This design was run with modified .lib files in place of the original ASAP7 PDK's. Gate delays, capacitances and power were changed (see the excerpt below), so these are not the results of the original ASAP7. The PDK's .lef, .gds and wire RC files are unchanged.

==> config.mk <==
export PLATFORM = asap7
export DESIGN_NAME = bpsk_mod
export DESIGN_NICKNAME = d
export VERILOG_FILES = /design/src/rtl/bpsk_mod_pkg.sv /design/src/rtl/bpsk_sym_mapper.sv /design/src/rtl/bpsk_mod.sv
export SDC_FILE = /design/constraint.sdc
export NUM_CORES = 1
export LEC_CHECK = 0
export ABC_AREA = 1
export BUFFER_PORTS_ARGS = -buffer_cell BUFx2_ASAP7_75t_R
export CORE_ASPECT_RATIO = 0.6
export CORE_UTILIZATION = 50
export CORNER = TC
export CTS_BUF_LIST = BUFx16f_ASAP7_75t_R
export CTS_CLUSTER_DIAMETER = 15
export DETAILED_ROUTE_END_ITERATION = 12
export GPL_TIMING_DRIVEN = 0
export PLACE_DENSITY = 0.75
export SLEW_MARGIN = 20
export SYNTH_ARGS = -nofsm -noshare
export SYNTH_HDL_FRONTEND = slang
export SYNTH_SLANG_ARGS = --single-unit
export TC_NLDM_LIB_FILES = /design/modified/asap7sc7p5t_AO_RVT_TT_nldm_211120.lib /design/modified/asap7sc7p5t_INVBUF_RVT_TT_nldm_220122.lib /design/modified/asap7sc7p5t_OA_RVT_TT_nldm_211120.lib /design/modified/asap7sc7p5t_SIMPLE_RVT_TT_nldm_211120.lib /design/modified/asap7sc7p5t_SEQ_RVT_TT_nldm_220123.lib
export TNS_END_PERCENT = 5
==> constraint.sdc <==
# times in ps, capacitances in fF
create_clock -name clk -period 355 [get_ports clk]
set_input_delay 71 -clock clk [delete_from_list [all_inputs] [get_ports clk]]
set_output_delay 71 -clock clk [all_outputs]
set_load 2 [all_outputs]
==> src/rtl/bpsk_mod_pkg.sv <==
// Shared definitions for the BPSK modulator: default sizes, FSM state type
// and the saturating negate used by the symbol mapper.
package bpsk_mod_pkg;

  localparam int WIDTH_DEF = 10;
  localparam int SPS_DEF   = 16;
  localparam int CNT_W_DEF = 8;

  typedef enum logic {
    IDLE = 1'b0,
    RUN  = 1'b1
  } state_e;

  // Negate a sign-extended w-bit value, clamping the single overflow case
  // (-2^(w-1)) to the largest positive w-bit value.
  function automatic logic signed [31:0] sat_neg(input logic signed [31:0] x,
                                                 input int w);
    logic signed [31:0] lim;
    lim = (32'sd1 <<< (w - 1)) - 32'sd1;
    if (x < -lim) begin
      sat_neg = lim;
    end else begin
      sat_neg = -x;
    end
  endfunction

endpackage

==> src/rtl/bpsk_sym_mapper.sv <==
// Combinational symbol mapper: differential encode of the incoming bit and
// +/-1 multiply of the carrier with saturation on the negated path.
module bpsk_sym_mapper
  import bpsk_mod_pkg::*;
#(
  parameter int WIDTH = WIDTH_DEF
) (
  input  logic             bit_i,      // raw data bit at a boundary
  input  logic             diff_en_i,  // differential encoding enable
  input  logic             diff_i,     // previous encoded symbol
  input  logic             load_i,     // this sample starts a new symbol
  input  logic             cur_i,      // symbol currently being held
  input  logic             zero_i,     // force a zero output sample
  input  logic [WIDTH-1:0] carrier_i,
  output logic             enc_o,      // encoded symbol to be stored
  output logic [WIDTH-1:0] mod_o
);

  logic             sym;
  logic [WIDTH-1:0] neg;

  assign enc_o = diff_en_i ? (bit_i ^ diff_i) : bit_i;

  // A freshly loaded symbol applies to the very sample that loads it.
  assign sym = load_i ? enc_o : cur_i;

  assign neg = WIDTH'(sat_neg({{(32 - WIDTH){carrier_i[WIDTH-1]}}, carrier_i}, WIDTH));

  assign mod_o = zero_i ? '0 : (sym ? neg : carrier_i);

endmodule

==> src/rtl/bpsk_mod.sv <==
// BPSK modulator: holds each data bit for SPS carrier samples, optionally
// differentially encodes it and flips the carrier sign for a '1' symbol.
module bpsk_mod
  import bpsk_mod_pkg::*;
#(
  parameter int WIDTH = WIDTH_DEF,
  parameter int SPS   = SPS_DEF,
  parameter int CNT_W = CNT_W_DEF
) (
  input  logic             clk,
  input  logic             reset_n,
  input  logic             clken,
  input  logic [WIDTH-1:0] carrier_i,
  input  logic             carrier_valid_i,
  input  logic             diff_en_i,
  input  logic             bit_i,
  input  logic             bit_valid_i,
  output logic             bit_ready_o,
  output logic [WIDTH-1:0] mod_o,
  output logic             mod_valid_o,
  output logic             sym_strobe_o,
  output logic             underflow_o
);

  localparam logic [CNT_W-1:0] CNT_LAST = CNT_W'(SPS - 1);

  state_e           state_q,     state_d;
  logic [CNT_W-1:0] cnt_q,       cnt_d;
  logic             hold_full_q, hold_full_d;
  logic             hold_bit_q,  hold_bit_d;
  logic             diff_q,      diff_d;
  logic             cur_q,       cur_d;
  logic [WIDTH-1:0] mod_q,       mod_d;
  logic             mod_valid_q, mod_valid_d;
  logic             strobe_q,    strobe_d;
  logic             underflow_q, underflow_d;

  logic             tick;
  logic             accept;
  logic             boundary;
  logic             bit_avail;
  logic             new_bit;
  logic             load;
  logic             starve;
  logic             enc;
  logic [WIDTH-1:0] mapped;

  assign tick      = clken & carrier_valid_i;
  assign accept    = clken & bit_valid_i & ~hold_full_q;
  assign boundary  = tick & ((state_q == IDLE) | (cnt_q == CNT_LAST));
  // With the hold register empty, a valid bit_i is taken straight through.
  assign bit_avail = hold_full_q | bit_valid_i;
  assign new_bit   = hold_full_q ? hold_bit_q : bit_i;
  assign load      = boundary & bit_avail;
  assign starve    = boundary & ~bit_avail;

  assign bit_ready_o  = ~hold_full_q;
  assign mod_o        = mod_q;
  assign mod_valid_o  = mod_valid_q;
  assign sym_strobe_o = strobe_q;
  assign underflow_o  = underflow_q;

  bpsk_sym_mapper #(
    .WIDTH(WIDTH)
  ) u_mapper (
    .bit_i     (new_bit),
    .diff_en_i (diff_en_i),
    .diff_i    (diff_q),
    .load_i    (load),
    .cur_i     (cur_q),
    .zero_i    (starve),
    .carrier_i (carrier_i),
    .enc_o     (enc),
    .mod_o     (mapped)
  );

  // Next-state logic: symbol FSM, sample counter, hold register and outputs.
  always_comb begin
    state_d     = state_q;
    cnt_d       = cnt_q;
    hold_full_d = hold_full_q;
    hold_bit_d  = hold_bit_q;
    diff_d      = diff_q;
    cur_d       = cur_q;
    mod_d       = mod_q;
    mod_valid_d = mod_valid_q;
    strobe_d    = strobe_q;
    underflow_d = underflow_q;

    if (load) begin
      state_d = RUN;
      cnt_d   = '0;
      diff_d  = enc;
      cur_d   = enc;
    end else if (starve) begin
      if (state_q == RUN) begin
        state_d = IDLE;
        diff_d  = 1'b0;
      end
    end else if (tick && (state_q == RUN)) begin
      cnt_d = cnt_q + 1'b1;
    end

    // An accept coinciding with a boundary can only be the bypass case,
    // since a full hold register keeps ready low.
    if (boundary && hold_full_q) begin
      hold_full_d = 1'b0;
    end else if (accept && !boundary) begin
      hold_full_d = 1'b1;
      hold_bit_d  = bit_i;
    end

    if (clken) begin
      mod_valid_d = carrier_valid_i;
      strobe_d    = load;
      underflow_d = starve & (state_q == RUN);
      if (tick) begin
        mod_d = mapped;
      end
    end
  end

  // State and output registers with asynchronous reset.
  always_ff @(posedge clk or negedge reset_n) begin
    if (!reset_n) begin
      state_q     <= IDLE;
      cnt_q       <= '0;
      hold_full_q <= 1'b0;
      hold_bit_q  <= 1'b0;
      diff_q      <= 1'b0;
      cur_q       <= 1'b0;
      mod_q       <= '0;
      mod_valid_q <= 1'b0;
      strobe_q    <= 1'b0;
      underflow_q <= 1'b0;
    end else begin
      state_q     <= state_d;
      cnt_q       <= cnt_d;
      hold_full_q <= hold_full_d;
      hold_bit_q  <= hold_bit_d;
      diff_q      <= diff_d;
      cur_q       <= cur_d;
      mod_q       <= mod_d;
      mod_valid_q <= mod_valid_d;
      strobe_q    <= strobe_d;
      underflow_q <= underflow_d;
    end
  end

endmodule

==> asap7_excerpts/config.mk <==
# Excerpt of asap7/config.mk
# A value set with ?= is a default, which the design's own settings replace.
export DONT_USE_CELLS          = *x1p*_ASAP7* *xp*_ASAP7*
export DONT_USE_CELLS          += SDF* ICG*
export PLACE_DENSITY ?= 0.60
export MIN_ROUTING_LAYER       ?= M2
export MIN_CLK_ROUTING_LAYER   ?= M4
export MAX_ROUTING_LAYER       ?= M7
==> asap7_excerpts/tech.lef <==
# Excerpt of asap7/lef/asap7_tech_1x_201209.lef
LAYER M2
  TYPE ROUTING ;
  DIRECTION HORIZONTAL ;
  WIDTH 0.018 ;
  PITCH 0.045 0.036 ;
END M2
LAYER M3
  TYPE ROUTING ;
  DIRECTION VERTICAL ;
  PITCH 0.036 ;
  WIDTH 0.018 ;
END M3
LAYER M4
  TYPE ROUTING ;
  DIRECTION HORIZONTAL ;
  PITCH 0.048 ;
  WIDTH 0.024 ;
END M4
LAYER M5
  TYPE ROUTING ;
  DIRECTION VERTICAL ;
  PITCH 0.048 ;
  WIDTH 0.024 ;
END M5
LAYER M6
  TYPE ROUTING ;
  DIRECTION HORIZONTAL ;
  PITCH 0.064 ;
  WIDTH 0.032 ;
END M6
LAYER M7
  TYPE ROUTING ;
  DIRECTION VERTICAL ;
  PITCH 0.064 ;
  WIDTH 0.032 ;
  TYPE ROUTING ;
  DIRECTION VERTICAL ;
END M7
# Excerpt of asap7/lef/asap7sc7p5t_28_R_1x_220121a.lef
SITE asap7sc7p5t
  CLASS CORE ;
  SIZE 0.054 BY 0.270 ;
END asap7sc7p5t
==> asap7_excerpts/setRC.tcl <==
# Excerpt of asap7/setRC.tcl
# Resistance in kohm and capacitance in fF, per um of wire. Final timing uses extracted values instead.
set_layer_rc -layer M2 -resistance 4.62311E-02 -capacitance 1.84542E-01
set_layer_rc -layer M3 -resistance 3.63251E-02 -capacitance 1.53955E-01
set_layer_rc -layer M4 -resistance 2.03083E-02 -capacitance 1.89434E-01
set_layer_rc -layer M5 -resistance 1.93005E-02 -capacitance 1.71593E-01
set_layer_rc -layer M6 -resistance 1.18619E-02 -capacitance 1.76146E-01
set_layer_rc -layer M7 -resistance 1.25311E-02 -capacitance 1.47030E-01
set_wire_rc -signal -resistance 3.23151E-02 -capacitance 1.73323E-01
set_wire_rc -clock -resistance 5.13971E-02 -capacitance 1.44549E-01
==> asap7_excerpts/modified/cells.lib <==
/* modified .lib (not the original values) */
/* Excerpt of the modified library that the flow read. It holds, for a selection of cell families,
   the type with the most total area after synthesis of the first run. Some cells of the worst setup
   path after synthesis of the first run are included. Some of that path's arcs have their delay
   table, with only the index points near the path's slews and loads. Further tables are examples,
   with their first few index points only. Units and nominal conditions, the same in each file, are
   given once. Everything else is left out. */
/* /design/modified/asap7sc7p5t_AO_RVT_TT_nldm_211120.lib (modified) */
library (asap7sc7p5t_AO_RVT_TT_nldm_211120) {
  delay_model : table_lookup;
  capacitive_load_unit (1,ff);
  leakage_power_unit : "1pW";
  time_unit : "1ps";
  voltage_unit : "1V";
  nom_voltage : 0.7;
  lu_table_template (delay_template_7x7_x1) {
    variable_1 : input_net_transition;
    variable_2 : total_output_net_capacitance;
  }
  cell (AO21x1_ASAP7_75t_R) {
    area : 0.08748;
    leakage_power () {
      value : 231.746;
    }
    pin (Y) {
      direction : output;
      function : "(A1 * A2) + (B)";
    }
    pin (A1) {
      direction : input;
      capacitance : 0.572706;
    }
    pin (A2) {
      direction : input;
      capacitance : 0.587121;
    }
    pin (B) {
      direction : input;
      capacitance : 0.587859;
    }
  }
  cell (AOI21x1_ASAP7_75t_R) {
    area : 0.11664;
    pin (Y) {
      direction : output;
      function : "(!A1 * !B) + (!A2 * !B)";
      timing () {
        related_pin : "A2";
        timing_sense : negative_unate;
        timing_type : combinational;
        cell_rise (delay_template_7x7_x1) {
          index_1 ("20, 40");
          index_2 ("2.88, 5.76, 11.52, 23.04");
          values ( \
            "35.1385, 52.3518, 86.6552, 155.207", \
            "42.8718, 60.554, 94.882, 163.719" \
          );
        }
      }
    }
    pin (A1) {
      direction : input;
      capacitance : 1.1459;
    }
    pin (A2) {
      direction : input;
      capacitance : 0.992188;
    }
    pin (B) {
      direction : input;
      capacitance : 1.1684;
    }
  }
}
/* /design/modified/asap7sc7p5t_INVBUF_RVT_TT_nldm_220122.lib (modified) */
library (asap7sc7p5t_INVBUF_RVT_TT_nldm_211120) {
  lu_table_template (delay_template_7x7_x1) {
    variable_1 : input_net_transition;
    variable_2 : total_output_net_capacitance;
  }
  cell (BUFx12f_ASAP7_75t_R) {
    area : 0.26244;
    leakage_power () {
      value : 1948.14;
    }
    pin (Y) {
      direction : output;
      function : "A";
      timing () {
        related_pin : "A";
        timing_sense : positive_unate;
        timing_type : combinational;
        cell_rise (delay_template_7x7_x1) {
          index_1 ("5, 10, 20");
          index_2 ("5.76, 11.52, 23.04");
          values ( \
            "17.7679, 20.797, 26.0581", \
            "19.8444, 22.87, 28.1367", \
            "23.627, 26.6381, 31.9086" \
          );
        }
      }
    }
    pin (A) {
      direction : input;
      capacitance : 2.46002;
    }
  }
  cell (INVx1_ASAP7_75t_R) {
    area : 0.04374;
    leakage_power () {
      value : 92.0858;
    }
    pin (Y) {
      direction : output;
      function : "!A";
    }
    pin (A) {
      direction : input;
      capacitance : 0.557935;
    }
  }
  cell (INVx5_ASAP7_75t_R) {
    area : 0.10206;
    pin (Y) {
      direction : output;
      function : "!A";
      timing () {
        related_pin : "A";
        timing_sense : negative_unate;
        timing_type : combinational;
        cell_rise (delay_template_7x7_x1) {
          index_1 ("10, 20");
          index_2 ("2.88, 5.76, 11.52");
          values ( \
            "9.59265, 12.5664, 18.2197", \
            "12.6831, 16.6313, 22.8016" \
          );
        }
      }
    }
    pin (A) {
      direction : input;
      capacitance : 2.61674;
    }
  }
}
/* /design/modified/asap7sc7p5t_OA_RVT_TT_nldm_211120.lib (modified) */
library (asap7sc7p5t_OA_RVT_TT_nldm_211120) {
  lu_table_template (delay_template_7x7_x1) {
    variable_1 : input_net_transition;
    variable_2 : total_output_net_capacitance;
  }
  power_lut_template (power_template_7x7_x1) {
    variable_1 : input_transition_time;
    variable_2 : total_output_net_capacitance;
  }
  cell (OAI21x1_ASAP7_75t_R) {
    area : 0.11664;
    leakage_power () {
      value : 246.55;
    }
    pin (Y) {
      direction : output;
      function : "(!A1 * !A2) + (!B)";
      timing () {
        related_pin : "A2";
        timing_sense : negative_unate;
        timing_type : combinational;
        cell_rise (delay_template_7x7_x1) {
          index_1 ("5, 10, 20");
          index_2 ("0.72, 1.44");
          values ( \
            "10.2289, 13.0366", \
            "11.574, 14.3896", \
            "14.0167, 17.0366" \
          );
        }
      }
      internal_power () {
        related_pin : "B";
        when : "(!A1 * A2)";
        rise_power (power_template_7x7_x1) {
          index_1 ("5, 10, 20");
          index_2 ("0.72, 1.44");
          values ( \
            "0.336616, 0.340231", \
            "0.326811, 0.333359", \
            "0.32255, 0.324464" \
          );
        }
      }
    }
    pin (A1) {
      direction : input;
      capacitance : 1.1124;
    }
    pin (A2) {
      direction : input;
      capacitance : 0.952497;
    }
    pin (B) {
      direction : input;
      capacitance : 1.25069;
    }
  }
}
/* /design/modified/asap7sc7p5t_SIMPLE_RVT_TT_nldm_211120.lib (modified) */
library (asap7sc7p5t_SIMPLE_RVT_TT_nldm_211120) {
  lu_table_template (delay_template_7x7_x1) {
    variable_1 : input_net_transition;
    variable_2 : total_output_net_capacitance;
  }
  power_lut_template (power_template_7x7_x1) {
    variable_1 : input_transition_time;
    variable_2 : total_output_net_capacitance;
  }
  cell (AND2x2_ASAP7_75t_R) {
    area : 0.08748;
    pin (Y) {
      direction : output;
      function : "(A * B)";
      timing () {
        related_pin : "B";
        timing_sense : positive_unate;
        timing_type : combinational;
        cell_fall (delay_template_7x7_x1) {
          index_1 ("10, 20, 40");
          index_2 ("1.44, 2.88, 5.76");
          values ( \
            "23.3886, 26.9047, 32.8881", \
            "27.5409, 31.0342, 37.0341", \
            "34.8408, 38.4554, 44.4367" \
          );
        }
      }
    }
    pin (A) {
      direction : input;
      capacitance : 0.420494;
    }
    pin (B) {
      direction : input;
      capacitance : 0.4579;
    }
  }
  cell (AND3x1_ASAP7_75t_R) {
    area : 0.08748;
    leakage_power () {
      value : 176.33;
    }
    pin (Y) {
      direction : output;
      function : "(A * B * C)";
    }
    pin (A) {
      direction : input;
      capacitance : 0.513087;
    }
    pin (B) {
      direction : input;
      capacitance : 0.481123;
    }
    pin (C) {
      direction : input;
      capacitance : 0.480492;
    }
  }
  cell (NAND2x1_ASAP7_75t_R) {
    area : 0.08748;
    leakage_power () {
      value : 252.722;
    }
    pin (Y) {
      direction : output;
      function : "(!A) + (!B)";
      timing () {
        related_pin : "A";
        timing_sense : negative_unate;
        timing_type : combinational;
        cell_rise (delay_template_7x7_x1) {
          index_1 ("5, 10, 20");
          index_2 ("0.72, 1.44");
          values ( \
            "17.0184, 21.8797", \
            "19.8317, 24.8526", \
            "25.8311, 30.7574" \
          );
        }
      }
    }
    pin (A) {
      direction : input;
      capacitance : 1.12881;
    }
    pin (B) {
      direction : input;
      capacitance : 1.12898;
    }
  }
  cell (NOR2x1_ASAP7_75t_R) {
    area : 0.08748;
    leakage_power () {
      value : 223.211;
    }
    pin (Y) {
      direction : output;
      function : "(!A * !B)";
      internal_power () {
        related_pin : "B";
        rise_power (power_template_7x7_x1) {
          index_1 ("5, 10, 20");
          index_2 ("0.72, 1.44, 2.88");
          values ( \
            "0.214396, 0.218598, 0.221617", \
            "0.207599, 0.214064, 0.215858", \
            "0.202932, 0.206377, 0.210205" \
          );
        }
      }
    }
    pin (A) {
      direction : input;
      capacitance : 1.1816;
    }
    pin (B) {
      direction : input;
      capacitance : 1.20027;
    }
  }
  cell (NOR2x2_ASAP7_75t_R) {
    area : 0.1458;
    pin (Y) {
      direction : output;
      function : "(!A * !B)";
      timing () {
        related_pin : "A";
        timing_sense : negative_unate;
        timing_type : combinational;
        cell_fall (delay_template_7x7_x1) {
          index_1 ("80, 160");
          index_2 ("1.44, 2.88");
          values ( \
            "23.5555, 28.3852", \
            "31.8986, 38.5359" \
          );
        }
      }
    }
    pin (A) {
      direction : input;
      capacitance : 2.27833;
    }
    pin (B) {
      direction : input;
      capacitance : 2.41998;
    }
  }
  cell (OR3x1_ASAP7_75t_R) {
    area : 0.08748;
    leakage_power () {
      value : 165.961;
    }
    pin (Y) {
      direction : output;
      function : "(A) + (B) + (C)";
      timing () {
        related_pin : "A";
        timing_sense : positive_unate;
        timing_type : combinational;
        cell_rise (delay_template_7x7_x1) {
          index_1 ("5, 10");
          index_2 ("0.72, 1.44, 2.88");
          values ( \
            "14.236, 17.5105, 23.7333", \
            "16.029, 19.2973, 25.53" \
          );
        }
      }
    }
    pin (A) {
      direction : input;
      capacitance : 0.520528;
    }
    pin (B) {
      direction : input;
      capacitance : 0.486695;
    }
    pin (C) {
      direction : input;
      capacitance : 0.486946;
    }
  }
  cell (TIEHIx1_ASAP7_75t_R) {
    area : 0.04374;
    leakage_power () {
      value : 2.13947;
    }
    pin (H) {
      direction : output;
      function : "1";
    }
  }
  cell (XOR2x2_ASAP7_75t_R) {
    area : 0.16038;
    leakage_power () {
      value : 344.585;
    }
    pin (Y) {
      direction : output;
      function : "(A * !B) + (!A * B)";
      timing () {
        related_pin : "A";
        timing_sense : positive_unate;
        timing_type : combinational;
        when : "!B";
        cell_rise (delay_template_7x7_x1) {
          index_1 ("5, 10, 20");
          index_2 ("1.44, 2.88");
          values ( \
            "36.2838, 42.4374", \
            "38.1839, 44.3332", \
            "41.7071, 47.8277" \
          );
        }
      }
    }
    pin (A) {
      direction : input;
      capacitance : 1.13263;
    }
    pin (B) {
      direction : input;
      capacitance : 1.1956;
    }
  }
}
/* /design/modified/asap7sc7p5t_SEQ_RVT_TT_nldm_220123.lib (modified) */
library (asap7sc7p5t_SEQ_RVT_TT_nldm_220123) {
  lu_table_template (delay_template_7x7) {
    variable_1 : input_net_transition;
    variable_2 : total_output_net_capacitance;
  }
  power_lut_template (passive_power_template_7x1) {
    variable_1 : input_transition_time;
  }
  cell (DFFASRHQNx1_ASAP7_75t_R) {
    area : 0.37908;
    leakage_power () {
      value : 519.399;
    }
    pin (QN) {
      direction : output;
      function : "IQN";
      timing () {
        related_pin : "CLK";
        timing_sense : non_unate;
        timing_type : rising_edge;
        cell_rise (delay_template_7x7) {
          index_1 ("5, 10");
          index_2 ("2.88, 5.76");
          values ( \
            "98.1524, 119.454", \
            "100.763, 122.066" \
          );
        }
      }
    }
    pin (CLK) {
      direction : input;
      capacitance : 0.41198;
      internal_power () {
        when : "(!D * !RESETN * !SETN * !QN)";
        rise_power (passive_power_template_7x1) {
          index_1 ("5, 10");
          values ( \
            "0.264344, 0.261467" \
          );
        }
      }
    }
    pin (D) {
      direction : input;
      capacitance : 0.499894;
    }
    pin (RESETN) {
      direction : input;
      capacitance : 0.658413;
    }
    pin (SETN) {
      direction : input;
      capacitance : 0.960711;
    }
    ff (IQN,IQNN) {
      clear : "!SETN";
      clocked_on : "CLK";
      next_state : "!D";
      preset : "!RESETN";
    }
  }
}
# results with the modified .lib
; ---- Use of the excerpt's cells after synthesis of the first run
[synth_cells_by_type]
columns = lib_cell, n, area_um2
row1 = DFFASRHQNx1, 26, 9.856
row2 = OAI21x1, 40, 4.666
row3 = NOR2x1, 28, 2.449
row4 = INVx1, 46, 2.012
row5 = AO21x1, 13, 1.137
row6 = AND3x1, 11, 0.962
row7 = XOR2x2, 5, 0.802
row8 = AND2x2, 8, 0.700
row9 = NOR2x2, 4, 0.583
row10 = BUFx12f, 2, 0.525
row11 = AOI21x1, 3, 0.350
row12 = OR3x1, 3, 0.262
row13 = NAND2x1, 2, 0.175
row14 = INVx5, 1, 0.102
row15 = TIEHIx1, 1, 0.044
row16 = types not in the excerpt (12), 26, 2.872
row17 = total, 219, 27.498

; ---- Worst setup path after synthesis of the first run, arc by arc
; OpenSTA, ideal clock, no wires.
[synth_path_start]
path_kind = register to register
launch_clock_arrival_ps = 0.0
[synth_arcs]
columns = lib_cell, arc, edge_in_out, input_slew_ps, fanout, load_fF, arc_delay_ps, out_arrival_ps
row1 = DFFASRHQNx1, CLK->QN, rise->rise, 0.0, 4, 5.63, 115.9, 115.9
row2 = NOR2x2, A->Y, rise->fall, 93.9, 5, 2.83, 29.9, 145.8
row3 = AND2x4, A->Y, fall->fall, 31.2, 3, 4.26, 33.9, 179.7
row4 = INVx5, A->Y, fall->rise, 14.1, 3, 4.44, 12.7, 192.4
row5 = OAI21x1, A1->Y, rise->fall, 14.5, 5, 4.80, 21.5, 213.9
row6 = AOI21x1, A2->Y, fall->rise, 37.7, 7, 6.67, 65.0, 278.9
row7 = OAI21x1, A2->Y, rise->fall, 104.3, 1, 0.46, 17.6, 296.6
row8 = AND2x2, B->Y, fall->fall, 20.9, 1, 0.95, 26.7, 323.3
row9 = OAI21x1, A2->Y, fall->rise, 9.5, 1, 0.50, 10.6, 333.8
[synth_path_end]
arrival_time_ps = 333.8
required_ps = 320.1
slack_ps = -13.8

# results with the modified .lib
==> impl_summary.md, run 1 <==
Logic synthesis
The count of different cell masters after synthesis is 27. The main combinational cell family by area after synthesis is compound AO/OA/AOI/OAI gates. Synthesis produced a netlist whose cell count is 219. The most common cell in the synthesized netlist is INVx1_ASAP7_75t_R.

The xor/xnor cell area share of the yosys netlist is a little over 4%. Summed over all instances, the cell type with the most area after synthesis is DFFASRHQNx1_ASAP7_75t_R. The async set-or-reset flop fraction in the synthesized netlist is 100%. Ranked by instance count, the synthesized netlist is headed by INVx1_ASAP7_75t_R (46), OAI21x1_ASAP7_75t_R (40), NOR2x1_ASAP7_75t_R (28). The synthesized-area fraction occupied by adder cells is 0%.

The area share of the leading cell type in the synthesized netlist is 35.8%. For this run, the number of Yosys warnings is 1. The area of the mapped netlist is 27.5 um2. Yosys attributes the largest share of cell area to DFFASRHQNx1_ASAP7_75t_R (36%), OAI21x1_ASAP7_75t_R (17%), NOR2x1_ASAP7_75t_R (8.9%). Among all flip-flop cells after synthesis, the most frequent one is DFFASRHQNx1_ASAP7_75t_R.

The simple-gate portion of the synthesized area is about 20%. The register bit total from synthesis is 26. The complex-gate fraction of the synthesized area is 27.4%. After synthesis, flip-flops and latches occupy 35.8% of the total area. The synthesized area per cell is 0.126 um2.

Placement
The congestion estimate from routability-driven global placement came to roughly 0.56. Port buffering added 30 buffers. Summing all placed instances gives a cell area of 31.9 um2. Timing analysis after detailed placement gives a worst setup slack of -37.5 ps. The number of cells after detailed placement is 314.

Detailed placement ended at an HPWL of between 400 and 500 um.

Floorplanning
During I/O placement, the number of pins put on the boundary was 31. The die outline area is 89.6 um2. The die is slightly below 8 um tall. The count of standard-cell rows is 20.

The floorplan step set the die width to 11.6 um. The initial core utilization is approximately 54%. The placeable core area is 51.3 um2.

Clock network
The deepest clock path buffer count is 2. Clock tree synthesis found a total of 26 sinks. In this run, CTS created clock tree buffers numbering 3. CTS placed an instance of BUFx16f_ASAP7_75t_R at the clock tree root. Clock latency on the worst-skew pair, taken at its later pin, is 44 ps. TritonCTS built the clock tree. The number of buffers inserted for hold repair after clock tree synthesis is 0. The clock transition at the registers of the reported paths is 14 ps.

The number of levels in the clock H-tree is 1.

Worst setup path
The critical path is of the flip-flop to flip-flop type. The startpoint identified for the worst register-to-register timing path is cnt_q[3]$_DFFE_PN0P_. The critical path arrival is 368 ps.

The worst setup path startpoint is cnt_q[3]$_DFFE_PN0P_. The worst setup path is captured at a flip-flop. The critical path startpoint category is a flip-flop. In this run the worst path has a maximum fanout of 8.

The reg-to-reg endpoint is cnt_q[6]$_DFFE_PN0P_. Counting cells, the worst reg-to-reg path comes to 9. The worst setup slack for register-to-register paths is between 2 and 2.5 ps. The data required time at the worst endpoint is 370 ps.

GRT
The fraction of M2 tracks used by global routing is between 10% and 20%. The via count of the first global-routing pass is 1866. Global routing consumed, on the M3 layer, between 10% and 20% of the routing resources. Entering global routing, the biggest net connects 27 pins. The first-pass GRT wire length is 864 um. The overall overflow remaining after global route is 0. For this run, global-route usage on M4 was measured as 3.25%. Global routing consumed, over all layers together, 7.52% of the routing resources. In this run the most used layer during global routing was M2.

Route
In this run, the number of DRC markers left after iteration 0 of detailed routing was 49. After detailed routing, the number of remaining DRC violations is 0. The detail route stage leaves a number of antenna-violating nets equal to 0. In the routed layout, each cell is associated on average with a via count of 6.04. The total detailed-routing wirelength is 538 um. The number of search-and-repair iterations in the first detailed-routing pass is 2. The total vias in the final route is 2031.

The routed length per placed instance is 1.60 um.

Finish
The number of diodes is 0. Summing all non-filler instances in the final layout gives an area of 34.8 um2. The layout net count is 314.

The area growth from synthesis to layout is 26.4%. After the flow finishes, the layout carries non-filler instances totaling 336. The layout cell share with drive strength beyond 1 is 30.7%.

Timing
For this run, the top clock speed supported by timing is 2840 MHz. Setup violations remaining at the end of the flow were counted as 0. Across the routed clock network, the largest skew measured is 2.31 ps. The hold violation total from the final report is 0. Setup repair after global routing could not meet its margin everywhere.

Once routing completed, OpenROAD measured the worst setup slack at 2.45 ps. The transition at the pin with the smallest max-transition slack is 124 ps. Measured against its own limit, the worst slew margin works out to roughly three fifths.

The final critical path takes up 99.3% of the cycle. The count of pins over their slew limit was 0. The time the worst path needs with I/O delays and setup is between 300 and 400 ps. Across all hold checks on the routed design, the worst slack comes to 27.5 ps.

After routing, the total negative slack on setup checks comes to 0 ps.

Power
The share of power burned in combinational logic is 50.7%. The clock network is responsible for approximately a fifth of the overall power. Summed over all nets, the switching power comes to 186 uW.

The power per unit of standard cell area is 14300 nW/um2. In this run the static leakage power is 0.0548 uW. The worst ir drop on vdd is 6.76 mV.

The relative contribution of sequential cells to total power is roughly 28%. The switching share of power is 37.3%. The internal power consumption is 312 uW.

Worst hold path
The type of the most critical hold path is input pin to async pin.

Run status
The flow ran to the end, and the final reports show no timing, DRC or antenna violations.

Run
The tool flagged a number of max-cap violations equal to 0.
-- worst max-delay path, cell delays in order (launching register included) --
cell and delay, ps:
DFFASRHQNx1_ASAP7_75t_R 107, NOR2x1_ASAP7_75t_R 23, AND2x4_ASAP7_75t_R 30, INVx5_ASAP7_75t_R 12
OAI21x1_ASAP7_75t_R 31, INVx3_ASAP7_75t_R 19, OA21x2_ASAP7_75t_R 31, BUFx12f_ASAP7_75t_R 25
BUFx6f_ASAP7_75t_R 26, OAI22x1_ASAP7_75t_R 13
-- layout by cell type, fill, tap and decap left out --
cell                      n
XNOR2x2_ASAP7_75t_R       2
NAND2x2_ASAP7_75t_R       1
AO21x2_ASAP7_75t_R        2
BUFx16f_ASAP7_75t_R       3
AO21x1_ASAP7_75t_R       13
BUFx6f_ASAP7_75t_R        4
NOR2x2_ASAP7_75t_R        4
INVx3_ASAP7_75t_R         3
TIEHIx1_ASAP7_75t_R      26
AND3x1_ASAP7_75t_R       11
NAND2x1_ASAP7_75t_R       2
OR3x1_ASAP7_75t_R         3
BUFx12f_ASAP7_75t_R       2
OR4x1_ASAP7_75t_R         1
BUFx3_ASAP7_75t_R        15
AND2x2_ASAP7_75t_R        8
INVx2_ASAP7_75t_R         4
NOR2x1_ASAP7_75t_R       28
OAI21x1_ASAP7_75t_R      40
BUFx2_ASAP7_75t_R        33
AND4x1_ASAP7_75t_R        1
AND2x4_ASAP7_75t_R        1
DFFASRHQNx1_ASAP7_75t_R  26
INVx5_ASAP7_75t_R         1
OA21x2_ASAP7_75t_R        3
XOR2x2_ASAP7_75t_R        5
AOI21x1_ASAP7_75t_R       3
INVx1_ASAP7_75t_R        45
OAI22x1_ASAP7_75t_R       6
-- metrics by stage --
| step | util, % | total power [uW] |
|---|---|---|
| floorplan | - | 319 |
| global placement | 62.2 | 362 |
| detailed placement | 62.2 | 364 |
| CTS | 65.9 | 486 |
| global route | 67.7 | 515 |
| finish | 67.7 | 498 |
-- what timing repair did --
item | CTS | global route
gates resized for setup | 0 | 4
endpoints found under the setup margin | 21 | 17
setup buffers | 9 | 8
gates cloned | 0 | 1
pin swaps | 4 | 8
-- how the worst max path moves through the flow --
stage	slack (ps)	to
after detailed placement	-37	mod_o[0]$_DFFE_PN0P_
after floorplan	-11	cnt_q[6]$_DFFE_PN0P_
after global routing	-6	mod_o[9]$_DFFE_PN0P_
after CTS	-3	mod_o[9]$_DFFE_PN0P_
final	2	cnt_q[6]$_DFFE_PN0P_
after global placement	-34	mod_o[9]$_DFFE_PN0P_
-- cell type report --
type / instances / area [um2]
plain buffers: 6 / 0.889
clock buffers: 3 / 0.962
clock inverters: 1 / 0.0729
fillers: 291 / 16.6
inverters: 52 / 2.45
multi-input cells: 134 / 14.3
flip-flops and latches: 26 / 9.86
well taps: 40 / 1.17
tie cells: 26 / 1.14
repair buffers: 48 / 3.94
-- flip-flops by register name, indices dropped and copies added (netlist names) --
signal        cells
diff_q            1
hold_full_q       1
sym_strobe_o      1
mod_valid_o       1
cnt_q             8
cur_q             1
state_q           1
mod_o            10
hold_bit_q        1
underflow_o       1
-- power by group through the flow --
stage | logic (uW) | registers [uW] | clock network [uW]
after global placement | 214 | 148 | 0
final | 253 | 141 | 105
after global routing | 265 | 143 | 108
after floorplan | 174 | 146 | 0
after detailed placement | 215 | 149 | 0
after CTS | 240 | 141 | 105
-- layer usage --
| layer | wire length (um) | vias up |
|---|---|---|
| M5 | 13 | 0 |
| M6 | 0 | 0 |
| M1 | - | 816 |
| M3 | 221 | 107 |
| M7 | 0 | - |
| M4 | 58 | 17 |
| M2 | 244 | 1091 |
-- kinds of logic (layout without fill, tap and decap cells) --
logic type,after synthesis,in the layout
and+or+nand+nor,60,60
buffers and inverters,58,110
DFF,26,26
xor gates and xnor gates,7,7
other,1,26
AOI/OAI and AO/OA,67,67
Power figures use the tool's default switching activity.
==> run 2, diff against run 1 <==
--- a/config.mk
+++ b/config.mk
@@ -6,7 +6,7 @@
 export NUM_CORES = 1
 export LEC_CHECK = 0
 export ABC_AREA = 1
-export BUFFER_PORTS_ARGS = -buffer_cell BUFx2_ASAP7_75t_R
+export BUFFER_PORTS_ARGS = -buffer_cell BUFx4_ASAP7_75t_R
 export CORE_ASPECT_RATIO = 0.6
 export CORE_UTILIZATION = 50
 export CORNER = TC
@@ -15,6 +15,7 @@
 export DETAILED_ROUTE_END_ITERATION = 12
 export GPL_TIMING_DRIVEN = 0
 export PLACE_DENSITY = 0.75
+export RECOVER_POWER = 100
 export SLEW_MARGIN = 20
 export SYNTH_ARGS = -nofsm -noshare
 export SYNTH_HDL_FRONTEND = slang
# results with the modified .lib
==> impl_summary.md, run 2 (synthesis results as in run 1) <==
Worst setup path
The worst setup path category is flip-flop to flip-flop. The cell family contributing the most delay on the critical path is flip-flops. The type of element capturing the critical path is a flip-flop. The cell with the most instances on the worst path is OAI21x1_ASAP7_75t_R.

The critical path arrival is approximately 370 ps. The worst setup path startpoint is cnt_q[0]$_DFFE_PN0P_. The number of buffers and inverters on the critical path is 4. On the critical path, the stage with the largest delay is an instance of DFFASRHQNx1_ASAP7_75t_R. The delay of the slowest critical-path stage is 107 ps.

In this run the critical register-to-register path is captured at mod_o[9]$_DFFE_PN0P_. The peak fanout along the critical path is 10. Traced cell by cell, the critical path runs through NOR2x2, AND2x4, INVx5, OAI21x1, INVx3, OA21x2, BUFx12f, BUFx12f, OAI21x1, OAI21x1. The startpoint identified for the worst register-to-register timing path is cnt_q[0]$_DFFE_PN0P_. The worst setup path is launched from a flip-flop.

The destination of the critical timing path is mod_o[9]$_DFFE_PN0P_. The number of cells on the worst reg-to-reg path is 10. For flop-to-flop paths, the worst setup slack is about 4.3 ps. The data required time at the worst endpoint is 372 ps.

In this run the number of cells on the critical path is 10.

Finish
The layout overhead on the synthesized area is 26.7%. The filler cells instantiated in the layout total 293. The flip-flop count of the largest register after layout is 10. Leaving out fill and tap cells, the most frequent cells in the layout are INVx1_ASAP7_75t_R (47), OAI21x1_ASAP7_75t_R (40), BUFx4_ASAP7_75t_R (29).

The number of diodes is 0. The layout cell share with drive strength beyond 1 is around 28%. The library cell used most frequently in the layout, excluding fill and tap cells, is INVx1_ASAP7_75t_R.

The layout net count is just over 300. After routing the design area is approximately 35 um2.

Placement
The number of port buffers is 30. The HPWL after detailed placement is 405 um. The congestion estimate from routability-driven global placement came to around 0.53.

The area of placed instances is 32.8 um2.

Clock network
The deepest clock path buffer count is 2. For the worst-skew pair, the clock arrives at the later sink with an insertion delay of 44 ps. The number of cells upsized or downsized after cts is 0. CTS built an H-tree with a depth of 1. The clock transition at the registers of the reported paths is ~13 ps.

The root buffer selected by CTS is BUFx16f_ASAP7_75t_R. The TritonCTS sink count is 26. The clock tree from TritonCTS is built.

The clock buffer count from CTS is 3. After clock tree synthesis, the flow added hold-fix buffers numbering 0.

Timing
The final clock period utilization by the worst path is 98.8%. The count of pins over their slew limit is 0. The worst-case clock skew is 2.16 ps.

For this run, the top clock speed supported by timing is ~2900 MHz. Setup repair after global routing could not meet its margin everywhere. The hold violation total from the final report is 0. Subtracting the final worst setup slack from the clock period gives 351 ps. The worst-case headroom to the max-slew limit is 61.0%. For the final routed database, the setup TNS stands at 0 ps. The transition at the pin with the smallest max-transition slack is 125 ps. The number of failing setup endpoints in the final timing report is 0. The worst slack on hold paths is 29.4 ps.

Worst hold path
In this run the worst hold path is classified as input pin to async pin.

Route
The total vias in the final route is 2046. In this run, the number of DRC markers left after iteration 0 of detailed routing was 64. After detailed routing, the average wire length per cell comes to ~1.5 um.

The number of search-and-repair iterations in the first detailed-routing pass is 2. Once detail routing completed, the nets flagged for antenna violations numbered 0. In the routed layout, each cell is associated on average with a via count of 6.22. The total detailed-routing wirelength is 505 um. For this run, design rule violations remaining after detail routing come to 0.

Run status
The run finished with clean final reports.

Floorplanning
The floorplan has 20 rows. 31 I/O pins were placed. After floorplanning, the core was sized to cover 51.3 um2. The initial utilization of the core area, before any placement, comes to between 50 and 60%. The die covers 89.6 um2.

Measured along the x axis, the die boundary spans 11.6 um. From bottom edge to top edge, the die measures 7.74 um.

GRT
Entering global routing, the biggest net connects 27 pins. The via count of the first global-routing pass is roughly 1800. For this run the aggregate overflow at the end of global routing stands at 0. The first-pass GRT wire length is 843 um. The total routing resource utilization after global routing is 7.29%.

Power
The static leakage is 0.0553 uW. IR analysis of the VDD net gives a maximum drop of about 6.0 mV. For this design the ratio of total power to cell area is 14300 nW/um2.

Run
The tool flagged a number of max-cap violations equal to 0.
## run 2: timing repair
action | CTS | global route
endpoints found under the setup margin | 21 | 14
cloned | 0 | 0
setup buffers | 9 | 3
pin swaps | 4 | 9
## run 2: how the worst min path moves through the flow
| stage | start | cells after the start | end | slack (ps) |
|---|---|---|---|---|
| after global routing | reset_n | 1 | hold_bit_q$_DFFE_PN0P_ | 33 |
| after floorplan | reset_n | 0 | cnt_q[0]$_DFFE_PN0P_ | 39 |
| after global placement | reset_n | 1 | hold_bit_q$_DFFE_PN0P_ | 76 |
| final | reset_n | 1 | hold_bit_q$_DFFE_PN0P_ | 29 |
| after CTS | reset_n | 1 | hold_bit_q$_DFFE_PN0P_ | 27 |
| after detailed placement | reset_n | 1 | hold_bit_q$_DFFE_PN0P_ | 76 |
## run 2: layout make-up
type	count	area [um2]	share of cell area, %
plain buffers	6	0.889	2.55
clock buffers	3	0.962	2.76
inverters	52	2.41	6.90
multi-input cells	134	14.3	41.0
flip-flops and latches	26	9.86	28.3
well taps	40	1.17	3.35
tie cells	26	1.14	3.26
repair buffers	42	4.14	11.9
## run 2: per-layer routing
| metal | routed length (um) | up-vias | GRT usage, % | share of wire [%] |
|---|---|---|---|---|
| M1 | - | 803 | - | - |
| M2 | 231 | 1113 | 19.7 | 46 |
| M3 | 212 | 117 | 12.3 | 42 |
| M4 | 52 | 13 | 3.16 | 10 |
| M5 | 8 | 0 | 0.632 | 1.6 |
| M6 | 0 | 0 | 0 | 0 |
| M7 | 0 | - | 0 | 0 |
## run 2: worst register-to-register path, delay by kind of cell (launching register included)
kind / cells / stage delay (ps)
AOI/OAI and AO/OA: 4 / 81
buffers and inverters: 4 / 85
DFF: 1 / 107
and+or+nand+nor: 2 / 52
## run 2: power by group
group / internal [uW] / total [uW] / switching [uW]
clock network: 71.3 / 98.8 / 27.4
registers: 117 / 141 / 24.0
logic: 131 / 260 / 129
## run 2: metrics by stage
step	total power (uW)	instances	worst slack (ps)	util, %
after floorplan	319	244	-10.8	-
after global placement	376	314	-34.0	63.9
after detailed placement	378	314	-34.6	63.9
after CTS	496	326	2.30	67.5
after global routing	516	329	-4.30	67.9
final	499	329	4.30	67.9
==> run 3, diff against run 2 <==
--- a/config.mk
+++ b/config.mk
@@ -11,10 +11,9 @@
 export CORE_UTILIZATION = 50
 export CORNER = TC
 export CTS_BUF_LIST = BUFx16f_ASAP7_75t_R
-export CTS_CLUSTER_DIAMETER = 15
 export DETAILED_ROUTE_END_ITERATION = 12
 export GPL_TIMING_DRIVEN = 0
-export PLACE_DENSITY = 0.75
+export PLACE_DENSITY = 0.73
 export RECOVER_POWER = 100
 export SLEW_MARGIN = 20
 export SYNTH_ARGS = -nofsm -noshare
==> constraint.sdc (replaced) <==
# times in ps, capacitances in fF
create_clock -name clk -period 330 [get_ports clk]
set_input_delay 66 -clock clk [delete_from_list [all_inputs] [get_ports clk]]
set_output_delay 66 -clock clk [all_outputs]
set_load 2 [all_outputs]
# results with the modified .lib
==> impl_summary.md, run 3 (synthesis results as in run 1) <==
Run status
The flow ran to the end, but the final reports show violations. The final reports fail on negative setup slack.

Timing
The post-route worst setup slack is -13.9 ps. The hold violation total from the final report is 0. The time the worst path needs with I/O delays and setup is 344 ps. The count of pins over their slew limit was 0. The worst-case clock skew is ~2.2 ps.

The worst-case headroom to the max-slew limit is 61.6%. The final clock period utilization by the worst path is 104%. The number of failing setup endpoints in the final timing report is 18.

The maximum clock frequency is about 2900 MHz. At the pin with the least slew margin, the transition time is 123 ps. Setup repair after global routing could not meet its margin everywhere.

Finish
The layout cell share with drive strength beyond 1 is 31.1%. The flip-flop count of the largest register after layout is 10. The number of cells in the finished layout apart from fillers is 336.

The layout overhead on the synthesized area is 29.7%. The most frequent standard cell in the layout excluding fill and tap cells is INVx1_ASAP7_75t_R. At the end of the flow, the number of nets in the layout was roughly 310. The number of diodes is 0. The top cell types in the final layout, fill and taps aside, are INVx1_ASAP7_75t_R (44), OAI21x1_ASAP7_75t_R (40), BUFx4_ASAP7_75t_R (29).

The end-of-flow core utilization is 69.5%.

Clock network
The clock drives 26 sinks. The clock transition at the registers of the reported paths is between 10 and 15 ps. The clock insertion delay at the later pin of the skew report is 45 ps.

TritonCTS built the clock tree. In this run the number of H-tree levels came out at 1. Clock tree synthesis inserted a total of 3 buffers. The deepest clock path buffer count is 2. The root buffer selected by CTS is BUFx16f_ASAP7_75t_R.

Route
Summing over every cut layer, the via total after detailed routing is 1989. The routed length per placed instance is 1.55 um. The detail route stage leaves a number of antenna-violating nets equal to 0. For this run, the detailed router's first-pass iteration total came to 3.

The routed via count divided by cell count is 5.92. After the first detailed-routing iteration, the DRC count stood at 54. After detailed routing, the total wire length is 522 um. The DRC violations left is 0.

Worst setup path
The cell type of the slowest stage on the worst timing path is DFFASRHQNx1_ASAP7_75t_R. The critical path arrival is 358 ps. For flop-to-flop paths, the worst setup slack is -14 ps. The delay of the slowest critical-path stage is between 100 and 150 ps. STA puts the critical path data required time at 344 ps. The worst setup path is captured at a flip-flop. The critical path is of the flip-flop to flip-flop type. The critical path goes through NOR2x2, AND2x4, INVx5, OAI21x1, BUFx3, AO21x1, NOR2x1, AOI21x1. In this run the worst path has a maximum fanout of 4. The worst setup path is launched from a flip-flop.

GRT
The largest net degree at the start of global routing is 27. The via count of the first global-routing pass is 1802. For this run, the total global-route usage over all layers was measured as 7.38%. The first-pass GRT wire length is 845 um. For this run the aggregate overflow at the end of global routing stands at 0.

Power
The worst-case IR drop observed on VDD is 6.66 mV. For this design the ratio of total power to cell area is 15400 nW/um2. In this run the static leakage power is 0.0590 uW.

Run
The count of max-cap constraint violations is 0.

Worst hold path
The type of the most critical hold path is input pin to async pin.

Placement
The HPWL after detailed placement is 399 um. The number of cells after detailed placement is 314. The final weighted congestion in routability-driven placement is 0.537. Input and output buffers added on the ports amount to 30.

Floorplanning
The die outline width is approximately 12 um. In this run the count of I/O pins placed on the die edge is 31. The placeable core area is 51.3 um2. The die outline area is 89.6 um2. The initial core utilization is 53.6%. The vertical extent of the die is 7.74 um.

The count of standard-cell rows is 20.
[run 3: layout make-up]
class                   instances  area (um2)
fillers                       295        15.6
multi-input cells             134        14.3
flip-flops and latches         26        9.86
repair buffers                 48        4.87
inverters                      52        2.45
well taps                      40        1.17
tie cells                      26        1.14
clock buffers                   3       0.962
plain buffers                   6       0.889
clock inverters                 1      0.0583
[run 3: repair_timing]
item | CTS | global route
gates cloned | 0 | 1
gates resized for setup | 0 | 5
hold buffers | 0 | 0
setup endpoints to repair | 23 | 19
setup buffers | 11 | 6
pin swaps | 9 | 7
[run 3: worst paths after layout]
check                      cells after the start                       to               startpoint
max                                            8   hold_bit_q$_DFFE_PN0P_     cnt_q[0]$_DFFE_PN0P_
min                                            1   hold_bit_q$_DFFE_PN0P_                  reset_n
max reg2reg                                    8   hold_bit_q$_DFFE_PN0P_     cnt_q[0]$_DFFE_PN0P_
min reg2reg                                    1  mod_valid_o$_DFFE_PN0P_  mod_valid_o$_DFFE_PN0P_
max in group asynchronous                      1     cnt_q[6]$_DFFE_PN0P_                  reset_n
min in group clk                               3     mod_o[2]$_DFFE_PN0P_             carrier_i[2]
[run 3: stage by stage]
step                setup WS [ps]  area (um2)  power [uW]  hold WS (ps)  TNS, ps
global route                -20.1        35.7         569          25.6     -292
detailed placement          -62.5        32.8         406          70.8    -1104
floorplan                   -35.8        28.6         343          34.0     -640
finish                      -13.9        35.7         551          22.5     -186
CTS                         -21.2        34.9         539          20.3     -240
global placement            -61.2        32.8         405          70.6    -1107
[run 3: power by group]
group          total [uW]  internal (uW)  switching, uW
Combinational         289            148            141
Clock                 111           77.9           33.4
Sequential            151            125           25.3
[run 3: routing by layer]
layer	wire length (um)	vias up	track usage, %
M6	0	0	0
M4	59	16	2.85
M5	9	0	1.07
M2	238	1043	20.0
M3	215	114	12.3
M7	0	-	0
M1	-	816	-
[run 3: worst max-delay path: cells and delay by family, from the launching register on]
| family | cells | cell delay (ps) |
|---|---|---|
| flops | 1 | 109 |
| compound gates | 3 | 92 |
| simple gates | 3 | 66 |
| buf+inv | 2 | 44 |
